===== src/rtl/regfile_wr_arbiter.sv =====
// Two-requester round-robin write arbiter feeding a single register-file write port
// through a one-entry output stage, with forwarding lookup and a committed-write counter.
module regfile_wr_arbiter #(
   parameter int unsigned DATA_W = 32,
   parameter int unsigned ADDR_W = 5
) (
   input  logic              clk,
   input  logic              rst,
   input  logic              req0_valid,
   input  logic [ADDR_W-1:0] req0_addr,
   input  logic [DATA_W-1:0] req0_data,
   output logic              req0_ready,
   input  logic              req1_valid,
   input  logic [ADDR_W-1:0] req1_addr,
   input  logic [DATA_W-1:0] req1_data,
   output logic              req1_ready,
   input  logic              wr_stall,
   output logic              wr_en,
   output logic [ADDR_W-1:0] wr_addr,
   output logic [DATA_W-1:0] wr_data,
   input  logic [ADDR_W-1:0] q_addr,
   output logic              q_hit,
   output logic [DATA_W-1:0] q_data,
   output logic [15:0]       wr_count
);

   logic              out_valid;
   logic [ADDR_W-1:0] out_addr;
   logic [DATA_W-1:0] out_data;
   logic              last_grant;   // 1: req1 was granted most recently
   logic              can_accept;
   logic              grant0;
   logic              grant1;
   logic              grant_any;
   logic [ADDR_W-1:0] grant_addr;
   logic [DATA_W-1:0] grant_data;

   always_comb begin
      wr_en      = rst & out_valid & ~wr_stall;
      // The stage frees up in the same cycle it commits, so a new grant can overlap the drain.
      can_accept = rst & (~out_valid | wr_en);
      grant0     = 1'b0;
      grant1     = 1'b0;
      if (can_accept) begin
         if (req0_valid && req1_valid) begin
            grant0 = last_grant;
            grant1 = ~last_grant;
         end else begin
            grant0 = req0_valid;
            grant1 = req1_valid;
         end
      end
      grant_any  = grant0 | grant1;
      grant_addr = grant1 ? req1_addr : req0_addr;
      grant_data = grant1 ? req1_data : req0_data;
      q_hit      = rst & out_valid & (out_addr == q_addr) & (q_addr != '0);
      q_data     = q_hit ? out_data : '0;
   end

   assign req0_ready = grant0;
   assign req1_ready = grant1;
   assign wr_addr    = out_addr;
   assign wr_data    = out_data;

   always_ff @(posedge clk or negedge rst) begin
      if (!rst) begin
         out_valid  <= 1'b0;
         out_addr   <= '0;
         out_data   <= '0;
         last_grant <= 1'b1;
         wr_count   <= '0;
      end else begin
         if (grant_any) begin
            last_grant <= grant1;
         end
         // Writes to register 0 are accepted and discarded without occupying the stage.
         if (grant_any && (grant_addr != '0)) begin
            out_valid <= 1'b1;
            out_addr  <= grant_addr;
            out_data  <= grant_data;
         end else if (wr_en) begin
            out_valid <= 1'b0;
         end
         if (wr_en && (wr_count != 16'hFFFF)) begin
            wr_count <= wr_count + 16'd1;
         end
      end
   end

endmodule

===== config.mk =====
export PLATFORM = asap7
export DESIGN_NAME = regfile_wr_arbiter
export DESIGN_NICKNAME = d
export VERILOG_FILES = /design/src/rtl/regfile_wr_arbiter.sv
export SDC_FILE = /design/constraint.sdc
export NUM_CORES = 1
export LEC_CHECK = 0
export BUFFER_PORTS_ARGS = -buffer_cell BUFx2_ASAP7_75t_R
export CAP_MARGIN = 20
export CORE_AREA = 2 2 15.1 15.3
export CORNER = TC
export CTS_CLUSTER_DIAMETER = 50
export DETAILED_ROUTE_END_ITERATION = 10
export DIE_AREA = 0 0 17.1 17.3
export GPL_TIMING_DRIVEN = 0
export PLACE_DENSITY = 0.61
export SLEW_MARGIN = 0
export SYNTH_ARGS = -nofsm -noshare
export SYNTH_HDL_FRONTEND = slang
export SYNTH_SLANG_ARGS = --single-unit

===== constraint.sdc =====
# times in ps, capacitances in fF
create_clock -name clk -period 309 [get_ports clk]
set_input_delay 15.45 -clock clk [delete_from_list [all_inputs] [get_ports clk]]
set_output_delay 15.45 -clock clk [all_outputs]
set_load 2 [all_outputs]

===== asap7_excerpts/config.mk =====
# Some lines of asap7/config.mk
# A value set with ?= is a default, which the design's own settings replace.
export DONT_USE_CELLS          = *x1p*_ASAP7* *xp*_ASAP7*
export DONT_USE_CELLS          += SDF* ICG*
export IO_PLACER_H             ?= M4
export IO_PLACER_V             ?= M5
export PLACE_DENSITY ?= 0.60
export MIN_ROUTING_LAYER       ?= M2
export MIN_CLK_ROUTING_LAYER   ?= M4
export MAX_ROUTING_LAYER       ?= M7

===== asap7_excerpts/tech.lef =====
# Some lines of asap7/lef/asap7_tech_1x_201209.lef
LAYER M1
  TYPE ROUTING ;
  DIRECTION VERTICAL ;
  PITCH 0.036 ;
  WIDTH 0.018 ;
END M1
LAYER M2
  TYPE ROUTING ;
  DIRECTION HORIZONTAL ;
  WIDTH 0.018 ;
  PITCH 0.045 0.036 ;
END M2
LAYER M3
  TYPE ROUTING ;
  DIRECTION VERTICAL ;
  PITCH 0.036 ;
  WIDTH 0.018 ;
END M3
LAYER M4
  TYPE ROUTING ;
  DIRECTION HORIZONTAL ;
  PITCH 0.048 ;
  WIDTH 0.024 ;
END M4
LAYER M5
  TYPE ROUTING ;
  DIRECTION VERTICAL ;
  PITCH 0.048 ;
  WIDTH 0.024 ;
END M5
LAYER M6
  TYPE ROUTING ;
  DIRECTION HORIZONTAL ;
  PITCH 0.064 ;
  WIDTH 0.032 ;
END M6
LAYER M7
  TYPE ROUTING ;
  DIRECTION VERTICAL ;
  PITCH 0.064 ;
  WIDTH 0.032 ;
  TYPE ROUTING ;
  DIRECTION VERTICAL ;
END M7
# Some lines of asap7/lef/asap7sc7p5t_28_R_1x_220121a.lef
SITE asap7sc7p5t
  CLASS CORE ;
  SIZE 0.054 BY 0.270 ;
END asap7sc7p5t

===== asap7_excerpts/setRC.tcl =====
# Some lines of asap7/setRC.tcl
# kohm/um and fF/um, for estimates until the routed wires are extracted.
set_layer_rc -layer M2 -resistance 4.62311E-02 -capacitance 1.84542E-01
set_layer_rc -layer M3 -resistance 3.63251E-02 -capacitance 1.53955E-01
set_layer_rc -layer M4 -resistance 2.03083E-02 -capacitance 1.89434E-01
set_layer_rc -layer M5 -resistance 1.93005E-02 -capacitance 1.71593E-01
set_layer_rc -layer M6 -resistance 1.18619E-02 -capacitance 1.76146E-01
set_layer_rc -layer M7 -resistance 1.25311E-02 -capacitance 1.47030E-01
set_wire_rc -signal -resistance 3.23151E-02 -capacitance 1.73323E-01
set_wire_rc -clock -resistance 5.13971E-02 -capacitance 1.44549E-01

===== asap7_excerpts/cells.lib =====
/* An excerpt, not the whole library; the values are those that the flow read. It holds, for a
   selection of cell families, the type with the most total area after synthesis of the first run.
   Some cells of the worst setup path after synthesis of the first run are included. Delay tables
   are given for some arcs of that path, cut to the rows and columns near its slews and loads. Of an
   arc's conditions, only those that set its delay on the path are kept. All files have the units
   and conditions of the first. Other cells, attributes and tables are omitted. */
/* asap7/lib/NLDM/asap7sc7p5t_AO_RVT_TT_nldm_211120.lib.gz */
library (asap7sc7p5t_AO_RVT_TT_nldm_211120) {
  delay_model : table_lookup;
  capacitive_load_unit (1,ff);
  leakage_power_unit : "1pW";
  time_unit : "1ps";
  voltage_unit : "1V";
  nom_temperature : 25;
  nom_voltage : 0.7;
  operating_conditions (PVT_0P7V_25C) {
    process : 1;
    temperature : 25;
    voltage : 0.7;
  }
  cell (AOI21x1_ASAP7_75t_R) {
    area : 0.11664;
    leakage_power () {
      value : 126.959;
    }
    pin (Y) {
      direction : output;
      function : "(!A1 * !B) + (!A2 * !B)";
    }
    pin (A1) {
      direction : input;
      capacitance : 1.11252;
    }
    pin (A2) {
      direction : input;
      capacitance : 0.963289;
    }
    pin (B) {
      direction : input;
      capacitance : 1.13437;
    }
  }
}
/* asap7/lib/NLDM/asap7sc7p5t_OA_RVT_TT_nldm_211120.lib.gz */
library (asap7sc7p5t_OA_RVT_TT_nldm_211120) {
  cell (OAI21x1_ASAP7_75t_R) {
    area : 0.11664;
    leakage_power () {
      value : 140.085;
    }
    pin (Y) {
      direction : output;
      function : "(!A1 * !A2) + (!B)";
    }
    pin (A1) {
      direction : input;
      capacitance : 1.1124;
    }
    pin (A2) {
      direction : input;
      capacitance : 0.952497;
    }
    pin (B) {
      direction : input;
      capacitance : 1.25069;
    }
  }
}
/* asap7/lib/NLDM/asap7sc7p5t_SEQ_RVT_TT_nldm_220123.lib */
library (asap7sc7p5t_SEQ_RVT_TT_nldm_220123) {
  lu_table_template (delay_template_7x7) {
    variable_1 : input_net_transition;
    variable_2 : total_output_net_capacitance;
  }
  cell (DFFASRHQNx1_ASAP7_75t_R) {
    area : 0.37908;
    leakage_power () {
      value : 288.555;
    }
    pin (QN) {
      direction : output;
      function : "IQN";
      timing () {
        related_pin : "CLK";
        timing_sense : non_unate;
        timing_type : rising_edge;
        cell_fall (delay_template_7x7) {
          index_1 ("5, 10");
          index_2 ("1.44, 2.88, 5.76");
          values ( \
            "58.133, 67.2161, 80.6453", \
            "59.8579, 68.9454, 82.3745" \
          );
        }
      }
    }
    pin (CLK) {
      direction : input;
      capacitance : 0.462899;
    }
    pin (D) {
      direction : input;
      capacitance : 0.561679;
    }
    pin (RESETN) {
      direction : input;
      capacitance : 0.73979;
    }
    pin (SETN) {
      direction : input;
      capacitance : 1.07945;
    }
    ff (IQN,IQNN) {
      clear : "!SETN";
      clocked_on : "CLK";
      next_state : "!D";
      preset : "!RESETN";
    }
  }
}
/* asap7/lib/NLDM/asap7sc7p5t_SIMPLE_RVT_TT_nldm_211120.lib.gz */
library (asap7sc7p5t_SIMPLE_RVT_TT_nldm_211120) {
  lu_table_template (delay_template_7x7_x1) {
    variable_1 : input_net_transition;
    variable_2 : total_output_net_capacitance;
  }
  cell (OR2x2_ASAP7_75t_R) {
    area : 0.08748;
    pin (Y) {
      direction : output;
      function : "(A) + (B)";
      timing () {
        related_pin : "A";
        timing_sense : positive_unate;
        timing_type : combinational;
        cell_fall (delay_template_7x7_x1) {
          index_1 ("20, 40");
          index_2 ("2.88, 5.76");
          values ( \
            "30.695, 36.3814", \
            "35.3714, 41.1203" \
          );
        }
      }
    }
    pin (A) {
      direction : input;
      capacitance : 0.506717;
    }
    pin (B) {
      direction : input;
      capacitance : 0.520764;
    }
  }
  cell (OR3x2_ASAP7_75t_R) {
    area : 0.10206;
    pin (Y) {
      direction : output;
      function : "(A) + (B) + (C)";
      timing () {
        related_pin : "B";
        timing_sense : positive_unate;
        timing_type : combinational;
        cell_fall (delay_template_7x7_x1) {
          index_1 ("10, 20");
          index_2 ("1.44, 2.88");
          values ( \
            "35.4206, 39.5707", \
            "37.7936, 41.9452" \
          );
        }
      }
    }
    pin (A) {
      direction : input;
      capacitance : 0.59146;
    }
    pin (B) {
      direction : input;
      capacitance : 0.551112;
    }
    pin (C) {
      direction : input;
      capacitance : 0.58047;
    }
  }
  cell (OR4x2_ASAP7_75t_R) {
    area : 0.11664;
    pin (Y) {
      direction : output;
      function : "(A) + (B) + (C) + (D)";
      timing () {
        related_pin : "B";
        timing_sense : positive_unate;
        timing_type : combinational;
        cell_fall (delay_template_7x7_x1) {
          index_1 ("40, 80");
          index_2 ("2.88, 5.76");
          values ( \
            "55.7372, 63.1759", \
            "64.3237, 71.7995" \
          );
        }
      }
    }
    pin (A) {
      direction : input;
      capacitance : 0.594252;
    }
    pin (B) {
      direction : input;
      capacitance : 0.551577;
    }
    pin (C) {
      direction : input;
      capacitance : 0.548324;
    }
    pin (D) {
      direction : input;
      capacitance : 0.565738;
    }
  }
  cell (OR5x1_ASAP7_75t_R) {
    area : 0.11664;
    pin (Y) {
      direction : output;
      function : "(A) + (B) + (C) + (D) + (E)";
      timing () {
        related_pin : "D";
        timing_sense : positive_unate;
        timing_type : combinational;
        cell_fall (delay_template_7x7_x1) {
          index_1 ("20, 40, 80");
          index_2 ("0.72, 1.44, 2.88");
          values ( \
            "47.8468, 52.3726, 59.6515", \
            "51.3961, 55.9351, 63.1926", \
            "56.8545, 61.5112, 68.937" \
          );
        }
      }
    }
    pin (A) {
      direction : input;
      capacitance : 0.516661;
    }
    pin (B) {
      direction : input;
      capacitance : 0.469667;
    }
    pin (C) {
      direction : input;
      capacitance : 0.468006;
    }
    pin (D) {
      direction : input;
      capacitance : 0.468636;
    }
    pin (E) {
      direction : input;
      capacitance : 0.505944;
    }
  }
  cell (XNOR2x1_ASAP7_75t_R) {
    area : 0.17496;
    pin (Y) {
      direction : output;
      function : "(A * B) + (!A * !B)";
      timing () {
        related_pin : "B";
        timing_sense : negative_unate;
        timing_type : combinational;
        when : "!A";
        cell_rise (delay_template_7x7_x1) {
          index_1 ("10, 20, 40");
          index_2 ("0.72, 1.44");
          values ( \
            "11.5028, 14.4283", \
            "13.9732, 17.0987", \
            "17.5456, 21.2578" \
          );
        }
      }
    }
    pin (A) {
      direction : input;
      capacitance : 1.51956;
    }
    pin (B) {
      direction : input;
      capacitance : 1.51635;
    }
  }
}

# --- Cells and area after synthesis of the first run, for the excerpt's cell types ---
synth_cells_by_type:
  columns: ["lib_cell", "count", "total_area_um2"]
  rows:
  - ["DFFASRHQNx1", 55, 20.849]
  - ["OAI21x1", 41, 4.782]
  - ["AOI21x1", 38, 4.432]
  - ["OR5x1", 4, 0.467]
  - ["OR2x2", 2, 0.175]
  - ["XNOR2x1", 1, 0.175]
  - ["OR4x2", 1, 0.117]
  - ["OR3x2", 1, 0.102]
  - ["types not in the excerpt (15)", 244, 19.552]
  - ["total", 387, 50.651]

# --- Cell delays on the worst setup path before layout of the first run ---
# Ideal clock, no wire load.
synth_path_start:
  path_kind: "register to register"
  launch_clock_arrival_ps: 0.0
synth_path_arcs:
  columns: ["lib_cell", "pins", "edge_in_out", "in_slew_ps", "load_fF", "cell_delay_ps"]
  rows:
  - ["DFFASRHQNx1", "CLK->QN", "rise->fall", 0.0, 3.53, 68.5]
  - ["OR4x2", "B->Y", "fall->fall", 42.3, 4.22, 59.7]
  - ["OR5x1", "D->Y", "fall->fall", 27.3, 2.70, 60.1]
  - ["OR2x2", "A->Y", "fall->fall", 30.4, 3.06, 33.5]
  - ["OR3x2", "B->Y", "fall->fall", 16.9, 1.52, 37.3]
  - ["XNOR2x1", "B->Y", "fall->rise", 14.9, 0.56, 12.1]
synth_capture:
  t_arrival_ps: 271.1
  required_ps: 282.2
  slack_ps: 11.2

==> summary.md, run 1 <==
| Metric | Value |
|---|---|
| Post-synthesis cell type count | 23 |
| Cell with the most instances after synthesis | INVx1 |
| Flop pwr share | 0.373 |
| Logic gate share of total power | 0.523 |
| Layout Cells excl Fill | 869 |
| Internal | 0.662 mW |
| Crit path required time | 294 ps |
| HP Class | primary input to flop |
| Overall Power | 1.11 mW |
| Minimum clock period | 332 ps |
| Slew headroom | 0.192 |
| Origin of the critical flop-to-flop path | last_grant |
| Initial DRC count | 91 |
| ANT nets after route | 0 |
| Worst EP arrival | 317 ps |
| Syn avg cell area | 0.131 µm² |
| Worst hold start | req1_data[29] |
| Total iterations of the first detailed-routing run | 4 |
| CP Max Fanout | 5 |
| Leakage | 65.4 nW |
| F_max | 3010 MHz |
| CP Class | flop to primary output |
| DIE AREA | 296 µm² |
| Vias per Instance | 5.97 |
| CTS Sinks | 55 |
| Hold Fails Final Rpt | 0 |
| Max Cap Viol | 0 |
| Ys async rst share | 1.00 |
| Core Util, Final | 0.487 |
| Most instantiated cells after synthesis | 59 x INVx1, 55 x DFFASRHQNx1, 43 x OR3x1 |
| Tcrit/Tclk final | 1.07 |
| Port buffer count | 172 |
| Worst setup SP type | flop |
| H-tree depth | 2 |
| Ant. Diodes | 0 |
| Largest net degree at the start of global routing | 55 |
| Gpl congestion | 0.564 |
| Worst slew pin tran | 259 ps |
| First-pass GRT wire length | 2780 µm |
| Clock Skews | 3.96 ps |
| Post-place setup slack | -139 ps |
| Final worst setup slack | -23.0 ps |
| Yosys reg bits | 55 |
| Mapped cell area | 50.7 µm² |
| Final setup vio count | 33 |
| Max Slew Vio Count | 0 |
| Cell count after placement | 709 |
| Clk root buf | BUFx4 |
| Routed WL per cell | 2.07 µm |
| Fin Hold WS | 2.65 ps |
| Leading post-synthesis cells by cell area | DFFASRHQNx1 41%, OAI21x1 9.4%, AOI21x1 8.8% |
| Layout area overhead | 62.1% |
| Layout Nets | 856 |
| Chip height | 17.3 µm |
| Clk pwr share | 0.104 |
| Ys Warns | 1 |
| Filler Cells Inserted | 884 |
| CP endpoint kind | primary output |
| Initial Utilization | 0.300 |
| FP Rows | 48 |
| Grt total ovfl | 0 |
| Worst-path clk slew | 30 ps |
| Placed wire-length estimate | 1310 µm |
| Vias in the first global route | 5153 |
| Synth Instances | 387 |
| DRC | 0 |
| Outcome | finished, violations left |
| Core area | 169 µm² |
| Failing checks | negative setup slack |
| Layout cell share with drive strength beyond 1 | 0.503 |
| VDD IR max | 2.91 mV |
| Die X | 17.1 µm |
| Crit path from | wr_addr[4] |
| Yosys top cell area share | 0.412 |
| GRT Total Usage | 0.0725 |
| # IOs | 173 |
| DR vias | 5191 |
| PD cells | 13600 mW/mm² |
| Sw frac | 0.406 |
| CTS max path bufs | 2 |
| RSZ-0062 raised after global routing | yes |
| CTS buffer count | 5 |
| Most used DFF post-synth | DFFASRHQNx1 |
| Clk Latency, worst-skew pair | 61 ps |
| Total routed wirelength | 1800 µm |
| Synth area leader | DFFASRHQNx1 |
| CTS tree | built |
| Sequential area share after synthesis | 0.412 |
| Sw Pwr | 0.452 mW |
-- metal layers --
layer  GRT usage  vias up  wire length (µm)
M1             -     1988                 -
M2         0.147     2701               644
M6             0        0                 0
M4        0.0323      119               186
M3         0.143      383               827
M7             0        -                 0
M5        0.0326        0               138
-- power by group through the flow --
stage	sequential, mW	combinational [mW]	clock, mW
after floorplan	0.412	0.347	0
after global placement	0.425	0.505	0
after detailed placement	0.428	0.508	0
after CTS	0.416	0.579	0.119
after global routing	0.423	0.614	0.125
final	0.416	0.583	0.116
-- layout make-up --
cell class | count | area [µm²] | share of cell area
multi-input cells | 243 | 25.2 | 0.307
clock buffers | 8 | 0.860 | 0.0105
inverters | 59 | 2.58 | 0.0314
well taps | 96 | 2.80 | 0.0341
repair buffers | 324 | 24.3 | 0.296
flip-flops and latches | 55 | 20.8 | 0.254
tie cells | 55 | 2.41 | 0.0293
plain buffers | 29 | 3.09 | 0.0376
-- cell usage in the layout, fill, tap and decap left out, types with 2 or more instances in the layout --
cell type,count
AND3x1,38
AO21x1,3
DFFASRHQNx1,55
OR4x1,8
OR2x2,2
TIEHIx1,55
OA21x2,3
AOI21x1,38
NOR2x2,3
NOR2x1,34
INVx1,59
BUFx12f,3
XNOR2x2,13
OAI21x1,41
BUFx3,33
OR3x1,43
NAND2x1,4
BUFx6f,8
BUFx4,6
BUFx2,309
OR5x1,4
AND2x2,4
-- worst paths after layout --
path                                 to  slack [ps]  depth (start not counted)
max                          q_data[19]         -23                          7
min                         wr_data[29]           3                          5
max reg2reg                 wr_data[11]          12                          7
min reg2reg                wr_count[15]          58                          1
max in group asynchronous    wr_data[9]         190                          4
min in group asynchronous    last_grant           4                          4
-- state kept, by name, indices dropped and copies added, names as in the netlist --
| register | flops |
|---|---|
| wr_addr | 5 |
| out_valid | 1 |
| wr_count | 16 |
| wr_data | 32 |
| last_grant | 1 |
-- timing repair --
| item | CTS | global route |
|---|---|---|
| gates cloned | 1 | 0 |
| setup buffers | 5 | 1 |
| setup endpoints to repair | 78 | 68 |
| hold buffers | 144 | 1 |
| endpoints found under the hold margin | 92 | 1 |
| gates resized for setup | 46 | 17 |
| pin swaps | 0 | 1 |
-- through the flow --
step,cell area (µm²),TNS (ps)
after floorplan,53.0,0
after global placement,68.4,-7270
after detailed placement,68.4,-7469
after CTS,81.4,-785
after global routing,82.1,-1164
final,82.1,-669
-- kinds of logic after synthesis --
kind of cell / share of synthesized area
xor gates and xnor gates: 0.0446
AOI/OAI and AO/OA: 0.197
buffers and inverters: 0.0936
DFF: 0.412
and+or+nand+nor: 0.253
other: 0.000864
-- worst max-delay path, cell delays in order, from the launching register on --
cell and delay [ps]:
DFFASRHQNx1 66, XNOR2x2 39, OR3x1 29, OR4x1 36, BUFx6f 25, BUFx6f 24, NOR2x1 10, BUFx2 23
(Power assumes the default switching activity.)
==> run 2: changes to the inputs <==
- CORE_AREA: 2 2 15.1 15.3 -> 2 2 13.4 13.6
- DIE_AREA: 0 0 17.1 17.3 -> 0 0 15.4 15.6
- PLACE_DENSITY: 0.61 -> 0.74
- RECOVER_POWER: default -> 25
==> summary.md, run 2 (synthesis gave the netlist of run 1 again) <==
| Metric | Value |
|---|---|
| Failing checks | negative setup slack |
| Core Util, Final | 0.636 |
| Initial Utilization | 0.394 |
| CP top delay family | simple AND/OR/NAND/NOR gates |
| Minimum clock period | 340 ps |
| Hold Fails Final Rpt | 0 |
| VDD IR max | 3.35 mV |
| Reg2reg setup slack | 9 ps |
| Max Slew Vio Count | 0 |
| Most frequent cells in the layout | 298 x BUFx2, 59 x INVx1, 55 x DFFASRHQNx1, 55 x TIEHIx1, 48 x BUFx3 |
| Ant. Diodes | 0 |
| ANT nets after route | 0 |
| Number of flip-flops under the largest register name | 32 |
| CP endpoint kind | primary output |
| Hold Path Sink | wr_addr[3] |
| Worst EP arrival | 324 ps |
| # IOs | 173 |
| Placed cell areas | 68.0 µm² |
| Crit path required time | 294 ps |
| Clk root buf | BUFx4 |
| Tcrit/Tclk final | 1.10 |
| Leakage | 65.6 nW |
| CTS buffer count | 5 |
| Port buffer count | 172 |
| Core area | 129 µm² |
| GRT Total Usage | 0.0854 |
| Layout Nets | 858 |
| Final setup vio count | 33 |
| F_max | 2940 MHz |
| HP Class | primary input to flop |
| Final Cell Area | 81.7 µm² |
| Gpl congestion | 0.566 |
| CTS Sinks | 55 |
| Largest net degree at the start of global routing | 55 |
| Post-place setup slack | -131 ps |
| Clk Latency, worst-skew pair | 60 ps |
| CP Class | flop to primary output |
| Worst stage delay on the critical path | 69 ps |
| Hold Path Depth | 5 |
| CP max stage cell | DFFASRHQNx1 |
| Placed wire-length estimate | 1240 µm |
| Layout cell share with drive strength beyond 1 | 0.502 |
| Most common cell after layout, fill and taps aside | BUFx2 |
| Slew headroom | 0.198 |
| DIE AREA | 240 µm² |
| Worst slew pin tran | 257 ps |
| CTS tree | built |
| Total iterations of the first detailed-routing run | 3 |
| Worst-path clk slew | 33 ps |
| DRC | 0 |
| H-tree depth | 2 |
| Final worst setup slack | -30.9 ps |
| Outcome | finished, violations left |
| CP Max Fanout | 10 |
| Die X | 15.4 µm |
| Fin Hold WS | 0.755 ps |
| Layout Cells excl Fill | 859 |
| Max Cap Viol | 0 |
| PD cells | 13600 mW/mm² |
| Setup TNS | -895 ps |
| R2r endpoint | wr_count[15] |
| Routed WL per cell | 2.06 µm |
| Chip height | 15.6 µm |
| Layout area overhead | 61.4% |
| Clock Skews | 4.20 ps |
| FP Rows | 42 |
| Total routed wirelength | 1770 µm |
| Worst setup SP type | flop |
| CP Cell Sequence | XNOR2x2 > OR3x1 > OR4x1 > BUFx6f > BUFx12f > NOR2x1 > BUFx3 |
| Origin of the critical flop-to-flop path | wr_count[2] |
| First-pass GRT wire length | 2650 µm |
| Vias per Instance | 6.17 |
| Overall Power | 1.11 mW |
| Grt total ovfl | 0 |
| Worst hold start | req1_addr[3] |
| CP bufs+invs | 3 |
| RSZ-0062 raised after global routing | yes |
| Vias in the first global route | 5023 |
| Cell count after placement | 697 |
| Worst reg2reg path depth | 5 |
| Initial DRC count | 79 |
| DR vias | 5296 |
| CTS max path bufs | 2 |
-- run 2: what timing repair did --
item / in CTS / in global routing
endpoints found under the hold margin: 92 / 4
gates resized for setup: 51 / 12
setup buffers: 4 / 5
hold buffers: 140 / 4
pin swaps: 1 / 1
endpoints found under the setup margin: 75 / 65
cloned: 0 / 1
-- run 2: where the power goes --
part           total, mW  internal (mW)  leakage (nW)  switching, mW
sequential         0.416          0.325          9.57         0.0906
clock              0.118         0.0464          1.11         0.0718
combinational      0.580          0.286          54.9          0.294
-- run 2: how the worst max path moves through the flow --
stage | cells past startpoint | start | endpoint
after CTS | 7 | wr_addr[4] | q_data[16]
after floorplan | 5 | wr_count[1] | wr_count[13]
final | 7 | wr_addr[4] | q_data[8]
after detailed placement | 9 | rst | wr_data[30]
after global placement | 9 | rst | wr_data[26]
after global routing | 7 | wr_addr[4] | q_data[4]
-- run 2: cell type report --
type | count | area (µm²)
Tap cell | 84 | 2.45
Inverter | 59 | 2.58
Clock inverter | 2 | 0.175
Clock buffer | 6 | 0.714
Timing Repair Buffer | 326 | 24.5
Fill cell | 660 | 46.9
Buffer | 29 | 3.00
Sequential cell | 55 | 20.8
Multi-Input combinational cell | 243 | 25.1
Tie cell | 55 | 2.41
-- run 2: worst register-to-register path: stages, from the launching register on --
cell and delay [ps]:
DFFASRHQNx1 71, OR4x2 61, OR5x1 64, OR2x2 36, OR3x1 36, NAND2x1 14
-- run 2: layer usage --
metal  share of wire  wire [µm]  GRT usage  vias up
M1                 -          -          -     1992
M2              0.32        573      0.160     2794
M3              0.48        853      0.178      380
M4              0.10        183     0.0328      128
M5             0.088        156     0.0465        2
M6                 0          0          0        0
M7                 0          0          0        -
==> run 3: changes to the inputs <==
--- a/config.mk
+++ b/config.mk
@@ -9,3 +9,3 @@
 export CAP_MARGIN = 20
-export CORE_AREA = 2 2 13.4 13.6
+export CORE_AREA = 2 2 10.7 17.2
 export CORNER = TC
@@ -13,3 +13,3 @@
 export DETAILED_ROUTE_END_ITERATION = 10
-export DIE_AREA = 0 0 15.4 15.6
+export DIE_AREA = 0 0 12.7 19.2
 export GPL_TIMING_DRIVEN = 0
==> constraint.sdc (replaced) <==
# times in ps, capacitances in fF
create_clock -name clk -period 309 [get_ports clk]
set_input_delay 46.35 -clock clk [delete_from_list [all_inputs] [get_ports clk]]
set_output_delay 46.35 -clock clk [all_outputs]
set_load 2 [all_outputs]
==> summary.md, run 3 (synthesis gave the netlist of run 1 again) <==
| Metric | Value |
|---|---|
| Outcome | finished, violations left |
| Failing checks | negative setup slack |
| VDD IR max | 4.05 mV |
| DR vias | 4514 |
| Overall Power | 1.07 mW |
| Largest net degree at the start of global routing | 55 |
| Worst EP arrival | 317 ps |
| CTS max path bufs | 2 |
| Worst slew pin tran | 245 ps |
| FP Rows | 55 |
| # IOs | 173 |
| Minimum clock period | 363 ps |
| Layout Nets | 715 |
| Total iterations of the first detailed-routing run | 3 |
| Crit path required time | 263 ps |
| Core Util, Final | 0.566 |
| Reg2reg setup slack | 10 ps |
| Final worst setup slack | -54.0 ps |
| Worst-path clk slew | 31 ps |
| DIE AREA | 244 µm² |
| Chip height | 19.2 µm |
| Clk Latency, worst-skew pair | 60 ps |
| Initial DRC count | 114 |
| CTS Sinks | 55 |
| Multi-input logic area | 25.3 µm² |
| Layout area overhead | 43.3% |
| Ant. Diodes | 0 |
| CP Class | flop to primary output |
| Vias in the first global route | 4431 |
| HP Class | primary input to flop |
| Max Slew Vio Count | 0 |
| Hold Path Sink | wr_data[22] |
| Max Cap Viol | 0 |
| Slew headroom | 0.234 |
| PD cells | 14800 mW/mm² |
| Worst hold start | req0_data[22] |
| ANT nets after route | 0 |
| Hold Fails Final Rpt | 0 |
| Register area | 20.8 µm² |
| Layout cell share with drive strength beyond 1 | 0.397 |
| Die X | 12.7 µm |
| RSZ-0062 raised after global routing | yes |
| DRC | 0 |
| Most common cell after layout, fill and taps aside | BUFx2 |
| Clk root buf | BUFx4 |
| Clock Skews | 3.79 ps |
| Number of flip-flops under the largest register name | 32 |
| Filler Cells Inserted | 703 |
| First-pass GRT wire length | 2410 µm |
| Origin of the critical flop-to-flop path | wr_count[2] |
| Port buffer count | 172 |
| Total routed wirelength | 1580 µm |
| CP endpoint kind | primary output |
| Vias per Instance | 6.08 |
| Most frequent cells in the layout | 163 x BUFx2, 58 x INVx1, 55 x DFFASRHQNx1, 55 x TIEHIx1, 43 x OR3x1 |
| F_max | 2760 MHz |
| Core area | 128 µm² |
| R2r endpoint | wr_count[15] |
| Worst reg2reg path depth | 5 |
| GRT Total Usage | 0.0772 |
| Gpl congestion | 0.571 |
| CTS buffer count | 5 |
| Final setup vio count | 33 |
| Grt total ovfl | 0 |
| Tcrit/Tclk final | 1.17 |
| H-tree depth | 2 |
| Routed WL per cell | 2.13 µm |
| CTS tree | built |
| Hold Path Depth | 3 |
| CP Max Fanout | 10 |
| Placed wire-length estimate | 1290 µm |
| Worst setup SP type | flop |
| Leakage | 56.6 nW |
| Initial Utilization | 0.395 |
-- run 3: power breakdown --
group,switching (mW),internal (mW)
logic,0.281,0.254
clock network,0.0647,0.0543
registers,0.0921,0.325
total,0.438,0.634
-- run 3: worst max-delay path by stage --
stage,start,to,cells after the start
5_1_grt,wr_addr[0],q_data[20],7
3_3_place_gp,rst,wr_data[5],9
4_1_cts,wr_addr[4],q_data[20],7
2_1_floorplan,wr_count[1],wr_count[13],5
6_report,wr_addr[4],q_data[12],7
3_5_place_dp,rst,wr_data[5],9
-- run 3: area by class of cell --
class	count	area share
sequential	55	0.287
inverter	59	0.0358
timing repair buffer	184	0.198
buffer	28	0.0402
multi-input combinational	243	0.349
tie	55	0.0332
clock buffer	8	0.0129
tap	110	0.0442
-- run 3: worst max-delay path, stage by stage (launching register included) --
cell	delay (ps)
DFFASRHQNx1	67
XNOR2x2	39
OR3x1	30
OR4x1	36
BUFx6f	25
BUFx12f	23
NOR2x1	11
BUFx3	20
-- run 3: per-layer routing --
metal  global-route usage  routed length [µm]  up-vias
M4                 0.0381                 188      110
M6                      0                   0        0
M3                  0.163                 794      312
M7                      0                   0        -
M5                 0.0402                 142        0
M2                  0.136                 458     2387
M1                      -                   -     1705
-- run 3: per-stage QoR --
step / instances / hold slack (ps) / cell area, µm² / setup slack, ps / setup TNS [ps]
global placement: 723 / 59.2 / 68.8 / -151 / -10156
CTS: 742 / 2.89 / 72.1 / -51.9 / -1655
global route: 742 / 0.590 / 72.6 / -64.8 / -2050
floorplan: 441 / 19.7 / 53.0 / 11.2 / 0
finish: 742 / 2.90 / 72.6 / -54.0 / -1717
detailed placement: 723 / 61.1 / 68.8 / -158 / -10624
-- run 3: repair_timing --
item                                    4_1_cts  5_1_grt
hold endpoints to repair                     54        0
setup buffers                                 7        1
pin swaps                                     3        1
resized for setup                            59       16
endpoints found under the setup margin       87       64
hold buffers                                  3        0
cloned                                        1        0
